==> config.mk <==
export PLATFORM = ihp-sg13g2
export DESIGN_NAME = sd_spi_master
export DESIGN_NICKNAME = d
export VERILOG_FILES = /design/src/rtl/sd_spi_master.sv
export SDC_FILE = /design/constraint.sdc
export NUM_CORES = 1
export LEC_CHECK = 0
export BUFFER_PORTS_ARGS = -buffer_cell sg13g2_buf_2
export CORE_MARGIN = 20
export CORE_UTILIZATION = 53
export DETAILED_ROUTE_END_ITERATION = 8
export PLACE_DENSITY = 0.77
export SLEW_MARGIN = 10
export SYNTH_ARGS = -nofsm -noshare
export SYNTH_HDL_FRONTEND = slang
export SYNTH_SLANG_ARGS = --single-unit
==> constraint.sdc <==
create_clock -name clk -period 1.52 [get_ports clk]
set_input_delay 0.304 -clock clk [delete_from_list [all_inputs] [get_ports clk]]
set_output_delay 0.304 -clock clk [all_outputs]
set_load 0.01 [all_outputs]
==> src/rtl/sd_spi_master.sv <==
// SPI master engine for the SD-card path.
// Moves one DATA_W-bit word per accepted start, MSB first.
// Supports runtime slow/fast SCK divider, any CPOL/CPHA, NUM_CS selects
// and chip-select hold across words for multi-byte commands and bursts.
module sd_spi_master #(
   parameter int DATA_W   = 8,
   parameter int NUM_CS   = 1,
   parameter int DIV_SLOW = 125,
   parameter int DIV_FAST = 2,
   parameter bit CPOL     = 1'b0,
   parameter bit CPHA     = 1'b0,
   localparam int SEL_W   = (NUM_CS > 1) ? $clog2(NUM_CS) : 1
) (
   input  logic              clk,
   input  logic              rst,
   input  logic              start,
   input  logic [DATA_W-1:0] tx_data,
   input  logic [SEL_W-1:0]  cs_sel,
   input  logic              fast,
   input  logic              hold_cs,
   input  logic              cs_release,
   output logic              busy,
   output logic [DATA_W-1:0] rx_data,
   output logic              rx_valid,
   output logic              sck,
   output logic              mosi,
   input  logic              miso,
   output logic [NUM_CS-1:0] cs_n
);

   localparam int DIV_MAX = (DIV_SLOW > DIV_FAST) ? DIV_SLOW : DIV_FAST;
   localparam int CNT_W   = (DIV_MAX > 1) ? $clog2(DIV_MAX) : 1;
   localparam int EDGE_W  = $clog2(2 * DATA_W + 1);

   typedef enum logic [1:0] {
      IDLE  = 2'd0,
      SHIFT = 2'd1,
      DONE  = 2'd2
   } state_t;

   state_t              state_q;
   logic                busy_q;
   logic                rx_valid_q;
   logic [DATA_W-1:0]   rx_data_q;
   logic [DATA_W-1:0]   shreg_q;
   logic                sck_q;
   logic                mosi_q;
   logic [NUM_CS-1:0]   cs_n_q;
   logic [CNT_W-1:0]    cnt_q;
   logic [CNT_W-1:0]    div_m1_q;
   logic [EDGE_W-1:0]   edge_q;
   logic                hold_q;

   logic                wrap_d;
   logic                last_edge_d;
   logic                sample_edge_d;
   logic [NUM_CS-1:0]   cs_sel_n_d;

   // Active-low one-hot decode; an out-of-range index selects nothing.
   function automatic logic [NUM_CS-1:0] cs_decode(input logic [SEL_W-1:0] sel);
      logic [NUM_CS-1:0] dec;
      dec = '1;
      for (int i = 0; i < NUM_CS; i++) begin
         if (sel == SEL_W'(i)) begin
            dec[i] = 1'b0;
         end else begin
            dec[i] = 1'b1;
         end
      end
      return dec;
   endfunction

   // Edge bookkeeping: wrap of the half-period counter, final edge, and
   // whether the upcoming edge samples miso (leading for CPHA=0, trailing for CPHA=1).
   always_comb begin
      wrap_d        = (cnt_q == div_m1_q);
      last_edge_d   = (edge_q == EDGE_W'(2 * DATA_W - 1));
      sample_edge_d = (~edge_q[0]) ^ CPHA;
      cs_sel_n_d    = cs_decode(cs_sel);
   end

   // Transfer FSM with all outputs registered.
   always_ff @(posedge clk or posedge rst) begin
      if (rst) begin
         state_q    <= IDLE;
         busy_q     <= 1'b0;
         rx_valid_q <= 1'b0;
         rx_data_q  <= '0;
         shreg_q    <= '0;
         sck_q      <= CPOL;
         mosi_q     <= 1'b1;
         cs_n_q     <= '1;
         cnt_q      <= '0;
         div_m1_q   <= '0;
         edge_q     <= '0;
         hold_q     <= 1'b0;
      end else begin
         rx_valid_q <= 1'b0;
         case (state_q)
            IDLE: begin
               if (start) begin
                  shreg_q  <= tx_data;
                  hold_q   <= hold_cs;
                  div_m1_q <= fast ? CNT_W'(DIV_FAST - 1) : CNT_W'(DIV_SLOW - 1);
                  cnt_q    <= '0;
                  edge_q   <= '0;
                  busy_q   <= 1'b1;
                  // Selecting also drops any other select still held from earlier words.
                  cs_n_q   <= cs_sel_n_d;
                  // CPHA=0 presents the MSB before the first edge; CPHA=1 waits for it.
                  mosi_q   <= CPHA ? 1'b1 : tx_data[DATA_W-1];
                  state_q  <= SHIFT;
               end else if (cs_release) begin
                  cs_n_q <= '1;
               end
            end
            SHIFT: begin
               if (wrap_d) begin
                  cnt_q  <= '0;
                  sck_q  <= ~sck_q;
                  edge_q <= edge_q + EDGE_W'(1);
                  if (sample_edge_d) begin
                     shreg_q <= {shreg_q[DATA_W-2:0], miso};
                  end else if (!last_edge_d) begin
                     // The final trailing edge in CPHA=0 has no further bit to present.
                     mosi_q <= shreg_q[DATA_W-1];
                  end
                  if (last_edge_d) begin
                     state_q <= DONE;
                  end
               end else begin
                  cnt_q <= cnt_q + CNT_W'(1);
               end
            end
            DONE: begin
               rx_data_q  <= shreg_q;
               rx_valid_q <= 1'b1;
               busy_q     <= 1'b0;
               mosi_q     <= 1'b1;
               if (!hold_q) begin
                  cs_n_q <= '1;
               end
               state_q <= IDLE;
            end
            default: begin
               state_q <= IDLE;
               busy_q  <= 1'b0;
               sck_q   <= CPOL;
               mosi_q  <= 1'b1;
               cs_n_q  <= '1;
            end
         endcase
      end
   end

   assign busy     = busy_q;
   assign rx_data  = rx_data_q;
   assign rx_valid = rx_valid_q;
   assign sck      = sck_q;
   assign mosi     = mosi_q;
   assign cs_n     = cs_n_q;

endmodule

-- Word level (Yosys, flattened, before mapping)
Cells that the tools add are included.
- bits in registers: 43
- input port bits: 16
- output and inout bits: 13
- logic and storage cells: 71
- add/subtract/negate cells: 2
- equal/unequal tests: 12
- muxes and demuxes: 30
- bitwise gates (word level): 3
- reductions and logical operators: 12
- operators by type and width (kind ; count):
    8-bit two-way mux ; 3
    7-bit two-way mux ; 3
    8-bit case mux with 2 select lines ; 1
    2-bit inequality test, second input constant ; 7
    7-bit case mux with 2 select lines ; 1
    1-bit two-way mux ; 11
    5-bit two-way mux ; 2
    5-bit case mux with 2 select lines ; 1
    3-bit AND reduction ; 3
    2-bit AND reduction ; 4
    4-bit AND reduction ; 2
    7-bit by 1-bit adder with 7-bit output, second input constant ; 1
    7-bit equality test ; 1
    2-bit two-way mux ; 3
    1-bit case mux with 2 select lines ; 3
    5-bit by 1-bit adder with 5-bit output, second input constant ; 1
    5-bit by 4-bit equality test with 1-bit output, second input constant ; 1
    2-bit case mux with 2 select lines ; 1
    3-bit inequality test, second input constant ; 1
    1-bit inverter ; 3
    1-bit case mux with 3 select lines ; 1
    2-bit by 1-bit equality test with 1-bit output, second input constant ; 1
    2-bit equality test, second input constant ; 1
    2-bit logical NOT ; 1
    2 further kinds ; 2

-- Depth between registers and ports, before layout
Gate-level depths: netlist of the first run.
- depth in word-level cells: 5
- depth in mapped cells: 6
- gate-level depth less buffers: 5

-- Worst setup path after synthesis of the first run
Ideal clock, no wire load.
- path type: reg-to-reg
- from: reg cnt_q[4]
- to: reg shreg_q[4]
- library setup time: 0.122 ns
- data arrival time: 0.966 ns
- required time: 1.398 ns
- setup slack: 0.432 ns
- stages on the path, launching flop included: 6
- path buffers: 0
- clock period less this slack: 1.088 ns
- cell sequence: dfrbpq_1 > and4_1 > a22oi_1 > nor2_2 > a21oi_2 > mux2_1
- cells in the longest elaborated chain, start to end: 3
- RTL lines (element ; RTL line ; RTL):
    from (decl) ; 49 ; logic [CNT_W-1:0] cnt_q;
    from (signal assigned) ; 132 ; cnt_q <= cnt_q + CNT_W'(1);
    7-bit equality test ; 76 ; wrap_d = (cnt_q == div_m1_q);
    2-bit inequality test (no source line) ; - ;
    4-bit AND reduction (no source line) ; - ;
    to (signal assigned) ; 102 ; shreg_q <= tx_data;
    to (signal assigned) ; 123 ; shreg_q <= {shreg_q[DATA_W-2:0], miso};
    to (decl) ; 45 ; logic [DATA_W-1:0] shreg_q;
Every way passes these cells.
A chain may end at the register's enable or synchronous reset.

-- Worst setup path after layout of the first run
- from: reg cnt_q[4]
- to: reg shreg_q[3]
Same word-level chain as after synthesis.

==> impl_metrics.tcl, run 1 <==
set metrics [dict create \
    status "completed" \
    clock.fmax_mhz 794.0 \
    yosys_register_bits 38 \
    arrival_ps 1360 \
    die_h_um 119.2 \
    numPortBuffers 28 \
    firstDrtPassIters 4 \
    rows 20 \
    drv_slew 0 \
    core-area_um2 5951 \
    p_leak_nw 158.7 \
    crit_path_start_kind "register" \
    drc 0 \
    cts-root-buf "buf_4" \
    fin_skew_ps 7.422 \
    final_nets 229 \
    gr-total-overflow 0 \
    tap_cells 0 \
    cap_violations 0 \
    hold_viol_final 0 \
    ios 29 \
    antenna_left 0 \
    drive_gt1_share_pct 21.13 \
    place_hpwl_um 4613 \
    grt_antenna_before_repair 0 \
    worstSetupPathType "reg2reg" \
    cts_buffer_depth 2 \
    min_period_ps 1259 \
    fin_util_pct 63.02 \
    cp_max_fo 8 \
    cts_hold_buf 0 \
    final.period_utilization_pct 82.86 \
    worstPathRequired_ps 1620 \
    postCtsSetupBuffers 0 \
    worst_setup_path_end_kind "register" \
    first_iter_violations 67 \
    htree_levels 3 \
    syn-num-nets 186 \
    rsz0062_at_grt "no" \
    clock_latency_ps 220 \
    netlist_area_um2 3322 \
    tritoncts "done" \
    areaGrowthSynthToFinish_pct 12.89 \
    path_clk_slew_ps 40 \
    wl_um 5821 \
    antenna_cells 0 \
    synthCells 170 \
    cts.sinks 38 \
    grt_start_max_net_pins 9 \
    tightest_slew_ps 279.1 \
    ir_drop_mv 5.331 \
    fanout_violations 0 \
    nFillCells 298 \
    num_vias 1350 \
    setup_viol_count_final 0 \
    numCtsBuffers 9 \
    postCtsResizedCells 0 \
    finalSetupTns_ps 0 \
    routabilityCongestion 0.4934 \
    track_usage_pct 5.965 \
    avgSynthCellArea_um2 19.54 \
    grt_pass1_vias 1391 \
    wl_per_cell_um 27.33 \
    start_util_pct 55.82 \
    slew_headroom_pct 88.87 \
    die_w_um 119.2 \
    yosysSeqAreaShare_pct 56.04 \
    ys.warnings.count 1 \
    ys_types 27 \
    hold_path_class "in2reg" \
    grt_pass1_wl_um 9086 \
    die-area_um2 14200 \
    p_per_area_nw_per_um2 759.3 \
    via_per_inst 6.338 \
]
## path summary, 6_finish.rpt
path,startpoint,to,slack (ps),depth (start not counted)
min reg2reg,rx_data[3]$_DFFE_PP0P_,rx_data[3]$_DFFE_PP0P_,320,1
min in group asynchronous,rst,hold_q$_DFFE_PP0P_,400,2
max in group asynchronous,rst,shreg_q[3]$_DFFE_PP0P_,730,4
max,cnt_q[4]$_DFFE_PP0P_,shreg_q[3]$_DFFE_PP0P_,260,5
min,fast,div_m1_q[5]$_DFFE_PP0P_,230,2
max reg2reg,cnt_q[4]$_DFFE_PP0P_,shreg_q[3]$_DFFE_PP0P_,260,5
## cell type report
| type | count | area [µm²] | area share (%) |
|---|---|---|---|
| flip-flops and latches | 38 | 1862 | 49.64 |
| inverters | 12 | 65.32 | 1.742 |
| multi-input cells | 116 | 1364 | 36.38 |
| repair buffers | 36 | 317.5 | 8.466 |
| clock buffers | 9 | 130.6 | 3.483 |
| clock inverters | 2 | 10.89 | 0.2903 |
## cells by family (layout without fill, tap and decap cells)
group	count (synthesis)	count (layout)	share of synthesized area, %
and+or+nand+nor	51	51	14.20
DFF	38	38	56.04
buffers and inverters	16	59	2.895
xor gates and xnor gates	5	5	2.185
AOI/OAI and AO/OA	33	33	9.936
muxes	27	27	14.75
## sequential cells by signal, summed over array words and instances (netlist names)
name	flops
busy	1
cnt_q	7
cs_n	1
div_m1_q	2
edge_q	5
hold_q	1
mosi	1
rx_data	8
rx_valid	1
sck	1
shreg_q	8
state_q	2
## Yosys cell counts
cell type	number	area, µm²
mux2_1	27	489.9
nand2_1	12	87.09
nand3_1	4	36.29
a21oi_2	1	14.52
inv_1	12	65.32
or2_1	1	9.072
a21o_1	5	63.50
nor3_2	1	16.33
nand2b_1	1	9.072
buf_2	1	9.072
and3_1	3	38.10
o21ai_1	16	145.2
nand4_1	1	10.89
and2_1	6	54.43
nor4_2	1	21.77
dfrbpq_1	38	1862
buf_1	3	21.77
and4_1	2	29.03
nand2b_2	1	14.52
a22oi_1	4	43.39
nor2_2	1	10.89
nor2b_1	3	27.22
nor2_1	11	79.83
xor2_1	4	58.06
nor3_1	3	27.22
xnor2_1	1	14.52
a21oi_1	7	63.50
## critical path, stage by stage (launching register included)
cell,delay (ps)
dfrbpq_1,240
and4_1,190
a22oi_1,160
nor2_2,170
a21oi_2,200
mux2_1,180
## cell usage in the layout (no fill, tap or decap)
master / synthesis / final
nand3_1: 4 / 4
nand2_1: 12 / 12
nor3_1: 3 / 3
buf_1: 3 / 5
nand4_1: 1 / 1
buf_4: 0 / 9
nor2_2: 1 / 1
nand2b_2: 1 / 1
a21oi_2: 1 / 1
and3_1: 3 / 3
and4_1: 2 / 2
a21o_1: 5 / 5
inv_1: 12 / 14
o21ai_1: 16 / 16
nor3_2: 1 / 1
xnor2_1: 1 / 1
xor2_1: 4 / 4
nor2_1: 11 / 11
buf_2: 1 / 31
nand2b_1: 1 / 1
and2_1: 6 / 6
mux2_1: 27 / 27
dfrbpq_1: 38 / 38
or2_1: 1 / 1
a21oi_1: 7 / 7
nor2b_1: 3 / 3
a22oi_1: 4 / 4
nor4_2: 1 / 1
## metal layers
layer	routed length, µm	vias to the layer above	GRT usage [%]
Metal1	-	702	-
Metal2	3387	612	16.94
Metal3	2260	36	8.103
Metal4	173	0	0
Metal5	0	-	0
## per-stage QoR
step	hold slack, ps	area (µm²)	setup slack [ps]	cells	total power, mW
finish	225.5	3750	260.6	213	2.848
CTS	218.6	3750	250.4	213	2.860
detailed placement	307.4	3609	258.5	202	2.415
global route	214.2	3750	163.3	213	2.976
floorplan	277.1	3322	347.3	170	2.251
global placement	300.4	3609	325.4	202	2.371
## where the power goes
part / total (mW) / internal [mW] / switching [mW]
Clock: 0.441 / 0.221 / 0.221
Sequential: 1.87 / 1.70 / 0.170
Combinational: 0.540 / 0.300 / 0.240
Total: 2.85 / 2.22 / 0.630
(Power assumes the default switching activity.)
==> inputs of run 2 (changes only) <==
--- a/config.mk
+++ b/config.mk
@@ -5,6 +5,7 @@
 export SDC_FILE = /design/constraint.sdc
 export NUM_CORES = 1
 export LEC_CHECK = 0
+export ABC_AREA = 1
 export BUFFER_PORTS_ARGS = -buffer_cell sg13g2_buf_2
 export CORE_MARGIN = 20
 export CORE_UTILIZATION = 53
==> constraint.sdc (replaced) <==
create_clock -name clk -period 1.3 [get_ports clk]
set_input_delay 0.26 -clock clk [delete_from_list [all_inputs] [get_ports clk]]
set_output_delay 0.26 -clock clk [all_outputs]
set_load 0.01 [all_outputs]
==> run 2 against run 1 <==
Net effect: cell count grew 30%; sequential share of layout area shrank 1.6 points; die area grew 0.98%; largest cell class unchanged; largest power group unchanged; worst setup slack lost 110 ps.
==> impl_metrics.tcl, run 2 <==
set metrics [dict create \
    track_usage_pct 5.930 \
    slew_headroom_pct 91.47 \
    htree_levels 3 \
    cts_buffer_depth 2 \
    final_nets 292 \
    worstPathRequired_ps 1410 \
    cts.sinks 38 \
    layout_commonest_cell "nand2_1" \
    setup_ws_ps 155.3 \
    place_hpwl_um 4506 \
    yosys.area.top_type "dfrbpq_1" \
    hold_viol_final 0 \
    clock.fmax_mhz 873.6 \
    wl_um 5672 \
    path_cells "nand2_1, nor2_2, nand2b_1, nand2_1, nand3_1, nand2_2, buf_1, nand3_1, nand2_1" \
    tap_cells 0 \
    drc 0 \
    tritoncts "done" \
    status "completed" \
    firstDrtPassIters 4 \
    grt_pass1_vias 1652 \
    ir_drop_mv 10.84 \
    yosysSeqAreaShare_pct 55.22 \
    max_stage_delay_ps 230 \
    wl_per_cell_um 20.55 \
    netlist_area_um2 3371 \
    ys_types 21 \
    drv_slew 0 \
    areaGrowthSynthToFinish_pct 14.85 \
    cts-root-buf "buf_4" \
    power_mw 4.241 \
    die-area_um2 14340 \
    final_cell_mix "41 x nand2_1, 38 x dfrbpq_1, 32 x buf_2" \
    routabilityCongestion 0.4860 \
    dp_slack_ps 164.0 \
    finalSetupTns_ps 0 \
    rows 20 \
    syn-num-nets 237 \
    gr-total-overflow 0 \
    cp_common_cell "nand2_1" \
    tightest_slew_ps 214.0 \
    min_period_ps 1145 \
    rsz0062_at_grt "no" \
    fin_skew_ps 3.540 \
    ff_latch_area_um2 1862 \
    synthCells 221 \
    cp_max_fo 8 \
    worstSetupPathType "reg2reg" \
    p_leak_nw 146.2 \
    clock_latency_ps 230 \
    synth_top_area_share_pct 55.22 \
    path_clk_slew_ps 40 \
    via_per_inst 5.551 \
    ios 29 \
    yosys_register_bits 38 \
    antenna_cells 0 \
    setup_viol_count_final 0 \
    avgSynthCellArea_um2 15.25 \
    final.period_utilization_pct 88.06 \
    grt_util_metal4_pct 0 \
    grt_antenna_before_repair 0 \
    die_h_um 119.8 \
    grt_start_max_net_pins 9 \
    ys.warnings.count 1 \
    p_per_area_nw_per_um2 1095 \
    die_w_um 119.8 \
    synthTopCellsByArea "dfrbpq_1 55%, nand2_1 8.8%, nor2_1 6.2%, a21oi_1 6.2%, nand3_1 4.8%" \
    yosysMostFrequentCell "nand2_1" \
    antenna_left 0 \
    synthTopCellsByCount "41 x nand2_1, 38 x dfrbpq_1, 29 x inv_1, 29 x nor2_1, 23 x a21oi_1" \
    fanout_violations 0 \
    ys.flop_type "dfrbpq_1" \
    crit_path_top_delay_cell "dfrbpq_1" \
    drive_gt1_share_pct 17.75 \
    first_iter_violations 65 \
    cap_violations 0 \
    hold_path_class "in2reg" \
    num_vias 1532 \
    nFillCells 334 \
    core-area_um2 5988 \
    grt_use_metal3_pct 9.970 \
    crit_path_start_kind "register" \
    grt.metal2_usage_pct 14.27 \
    grt.busiest_layer "Metal2" \
    arrival_ps 1260 \
    holdWs_ps 173.4 \
    numPortBuffers 28 \
    multi_input_area_um2 1305 \
    grt_pass1_wl_um 9266 \
    numCtsBuffers 9 \
    worst_setup_path_end_kind "register" \
    start_util_pct 56.30 \
]
-- run 2: metrics by stage --
| step | std cells | cell area, µm² | utilization [%] |
|---|---|---|---|
| CTS | 276 | 3870 | 64.64 |
| detailed placement | 265 | 3729 | 62.27 |
| finish | 276 | 3872 | 64.67 |
| global placement | 265 | 3729 | 62.27 |
| global route | 276 | 3872 | 64.67 |
| floorplan | 221 | 3371 | - |
-- run 2: cell families after synthesis --
group                     Yosys count  share of synthesized area, %
DFF                                38                         55.22
and+or+nand+nor                   107                         25.62
xor gates and xnor gates            3                         1.292
muxes                               3                         1.615
AOI/OAI and AO/OA                  37                         10.17
buffers and inverters              33                         6.082
-- run 2: timing repair --
action                                  CTS  global route
setup buffers                             0             0
gates resized for setup                   0             1
endpoints found under the setup margin    0             1
hold buffers                              0             0
-- run 2: path summary, 6_finish.rpt --
kind / startpoint / to / cells after the start / slack [ps]
min in group asynchronous: rst / edge_q[0]$_DFFE_PP0P_ / 2 / 340
max in group asynchronous: rst / div_m1_q[0]$_DFFE_PP0P_ / 4 / 650
worst min-delay path: cs_sel / cs_n$_DFFE_PP1P_ / 2 / 170
worst min register to register: shreg_q[6]$_DFFE_PP0P_ / shreg_q[6]$_DFFE_PP0P_ / 2 / 290
worst max-delay path: cnt_q[2]$_DFFE_PP0P_ / shreg_q[2]$_DFFE_PP0P_ / 9 / 160
worst max register to register: cnt_q[2]$_DFFE_PP0P_ / shreg_q[2]$_DFFE_PP0P_ / 9 / 160
-- run 2: power breakdown --
| group | switching [mW] | total, mW | internal, mW |
|---|---|---|---|
| registers | 0.190 | 2.44 | 2.25 |
| clock network | 0.264 | 0.523 | 0.258 |
| logic | 0.761 | 1.28 | 0.521 |
-- run 2: worst max-delay path: cells and delay by family, from the launching register on --
kind	cells	cell delay, ps
simple gates	8	650
flops	1	230
buf+inv	1	150
-- run 2: area by class of cell --
type | instances | area share (%)
clock inverter | 2 | 0.2812
multi-input combinational | 150 | 33.69
inverter | 29 | 4.077
timing repair buffer | 48 | 10.50
sequential | 38 | 48.08
clock buffer | 9 | 3.374
-- run 2: per-layer routing --
metal | vias to the layer above | wire, µm | share of wire (%)
Metal5 | - | 0 | 0
Metal4 | 0 | 88 | 1.6
Metal1 | 845 | - | -
Metal3 | 23 | 2692 | 47
Metal2 | 664 | 2890 | 51
==> inputs of run 3 (changes only) <==
--- a/config.mk
+++ b/config.mk
@@ -6,11 +6,13 @@
 export NUM_CORES = 1
 export LEC_CHECK = 0
 export ABC_AREA = 1
-export BUFFER_PORTS_ARGS = -buffer_cell sg13g2_buf_2
+export CAP_MARGIN = 20
+export CORE_ASPECT_RATIO = 1.2
 export CORE_MARGIN = 20
 export CORE_UTILIZATION = 53
 export DETAILED_ROUTE_END_ITERATION = 8
-export PLACE_DENSITY = 0.77
+export DONT_BUFFER_PORTS = 1
+export PLACE_DENSITY = 0.71
 export SLEW_MARGIN = 10
 export SYNTH_ARGS = -nofsm -noshare
 export SYNTH_HDL_FRONTEND = slang
==> run 3 against run 2 <==
Net effect: maximum frequency rose by 3.1%; critical endpoint is now edge_q[2]$_DFFE_PP0P_; via count fell by 3.3%; first-iteration DRC count decreased by 4.6%; largest power group unchanged; total power fell by 3.4%; sequential share of layout area up 3.5 points.
==> impl_metrics.tcl, run 3 (same netlist as run 2, synthesis figures left out) <==
set metrics [dict create \
    cp_max_fo 5 \
    numPortBuffers 0 \
    layout_commonest_cell "nand2_1" \
    status "completed" \
    die_w_um 112.8 \
    areaGrowthSynthToFinish_pct 7.158 \
    crit_path_start_kind "register" \
    tightest_slew_ps 225.2 \
    grt_antenna_before_repair 0 \
    p_leak_nw 169.2 \
    start_util_pct 55.93 \
    cts_buffer_depth 2 \
    htree_levels 3 \
    fanout_violations 0 \
    grt_pass1_vias 1519 \
    cap_violations 0 \
    wl_um 5565 \
    tritoncts "done" \
    hold_viol_final 0 \
    finalSetupTns_ps 0 \
    clock.fmax_mhz 901.0 \
    grt_start_max_net_pins 9 \
    final_nets 263 \
    ff2ff_path_depth 9 \
    clock_latency_ps 230 \
    ios 29 \
    setup_viol_count_final 0 \
    path_clk_slew_ps 40 \
    rsz0062_at_grt "no" \
    p_per_area_nw_per_um2 1134 \
    cts-root-buf "buf_4" \
    wl_per_cell_um 22.53 \
    drv_slew 0 \
    postCtsResizedCells 0 \
    slew_headroom_pct 91.02 \
    track_usage_pct 5.998 \
    numCtsBuffers 9 \
    min_period_ps 1110 \
    hold_path_class "in2reg" \
    final.period_utilization_pct 85.37 \
    setup_ws_ps 190.2 \
    worst_setup_path_end_kind "register" \
    core-area_um2 6027 \
    dp_slack_ps 204.6 \
    via_per_inst 5.996 \
    grt_pass1_wl_um 9201 \
    gr-total-overflow 0 \
    ir_drop_mv 6.873 \
    drc 0 \
    drive_gt1_share_pct 7.692 \
    final_cell_mix "41 x nand2_1, 38 x dfrbpq_1, 31 x inv_1" \
    first_iter_violations 62 \
    die-area_um2 14370 \
    cts.sinks 38 \
    rows 22 \
    multi_input_area_um2 1305 \
    firstDrtPassIters 4 \
    tap_cells 0 \
    antenna_cells 0 \
    fin_skew_ps 2.913 \
    routabilityCongestion 0.5014 \
    worstPathRequired_ps 1410 \
    arrival_ps 1220 \
    postCtsSetupBuffers 0 \
    nFillCells 314 \
    die_h_um 127.4 \
    place_hpwl_um 4436 \
    worstSetupPathType "reg2reg" \
    min_delay_path_depth 1 \
    num_vias 1481 \
    antenna_left 0 \
    ff_latch_area_um2 1862 \
    cts_hold_buf 0 \
]
run 3: metrics by stage:
step | power (mW) | std cells | hold WS [ps] | instance area (µm²) | util [%]
3_3_place_gp | 3.576 | 236 | 277.9 | 3471 | 57.59
4_1_cts | 4.130 | 247 | 103.2 | 3612 | 59.93
3_5_place_dp | 3.610 | 236 | 282.7 | 3471 | 57.59
6_report | 4.098 | 247 | 109.4 | 3612 | 59.93
5_1_grt | 4.370 | 247 | 80.85 | 3612 | 59.93
2_1_floorplan | 3.306 | 221 | 265.6 | 3371 | -
run 3: path summary, 6_finish.rpt:
path | startpoint | to | slack (ps)
setup reg to reg | cnt_q[2]$_DFFE_PP0P_ | edge_q[2]$_DFFE_PP0P_ | 190
setup / recovery | cnt_q[2]$_DFFE_PP0P_ | edge_q[2]$_DFFE_PP0P_ | 190
hold / removal | fast | div_m1_q[5]$_DFFE_PP0P_ | 110
max in group asynchronous | rst | cnt_q[6]$_DFFE_PP0P_ | 670
hold reg to reg | shreg_q[6]$_DFFE_PP0P_ | shreg_q[6]$_DFFE_PP0P_ | 290
min in group asynchronous | rst | rx_data[2]$_DFFE_PP0P_ | 220
run 3: critical path, stage by stage, from the launching register on:
cell	delay (ps)
dfrbpq_1	220
nand2_1	90
nor2_2	60
nand2b_1	60
nand2_1	60
nand3_1	120
nand2_2	90
buf_1	140
nand3b_1	110
nand2_1	40
run 3: power breakdown:
part,internal [mW],switching (mW)
logic,0.422,0.668
registers,2.25,0.245
clock network,0.258,0.256
total,2.93,1.17
run 3: metal layers:
metal   up-vias  part of all wire (%)  global-route usage, %  wire length, µm
Metal2      664                    51                  15.58             2858
Metal4        0                   2.8                      0              156
Metal5        -                     0                      0                0
Metal1      788                     -                      -                -
Metal3       29                    46                  9.232             2551
run 3: area by class of cell:
class	count	area share [%]
inverters	29	4.370
flip-flops and latches	38	51.53
clock buffers	9	3.616
clock inverters	2	0.3014
multi-input cells	150	36.11
repair buffers	19	4.068
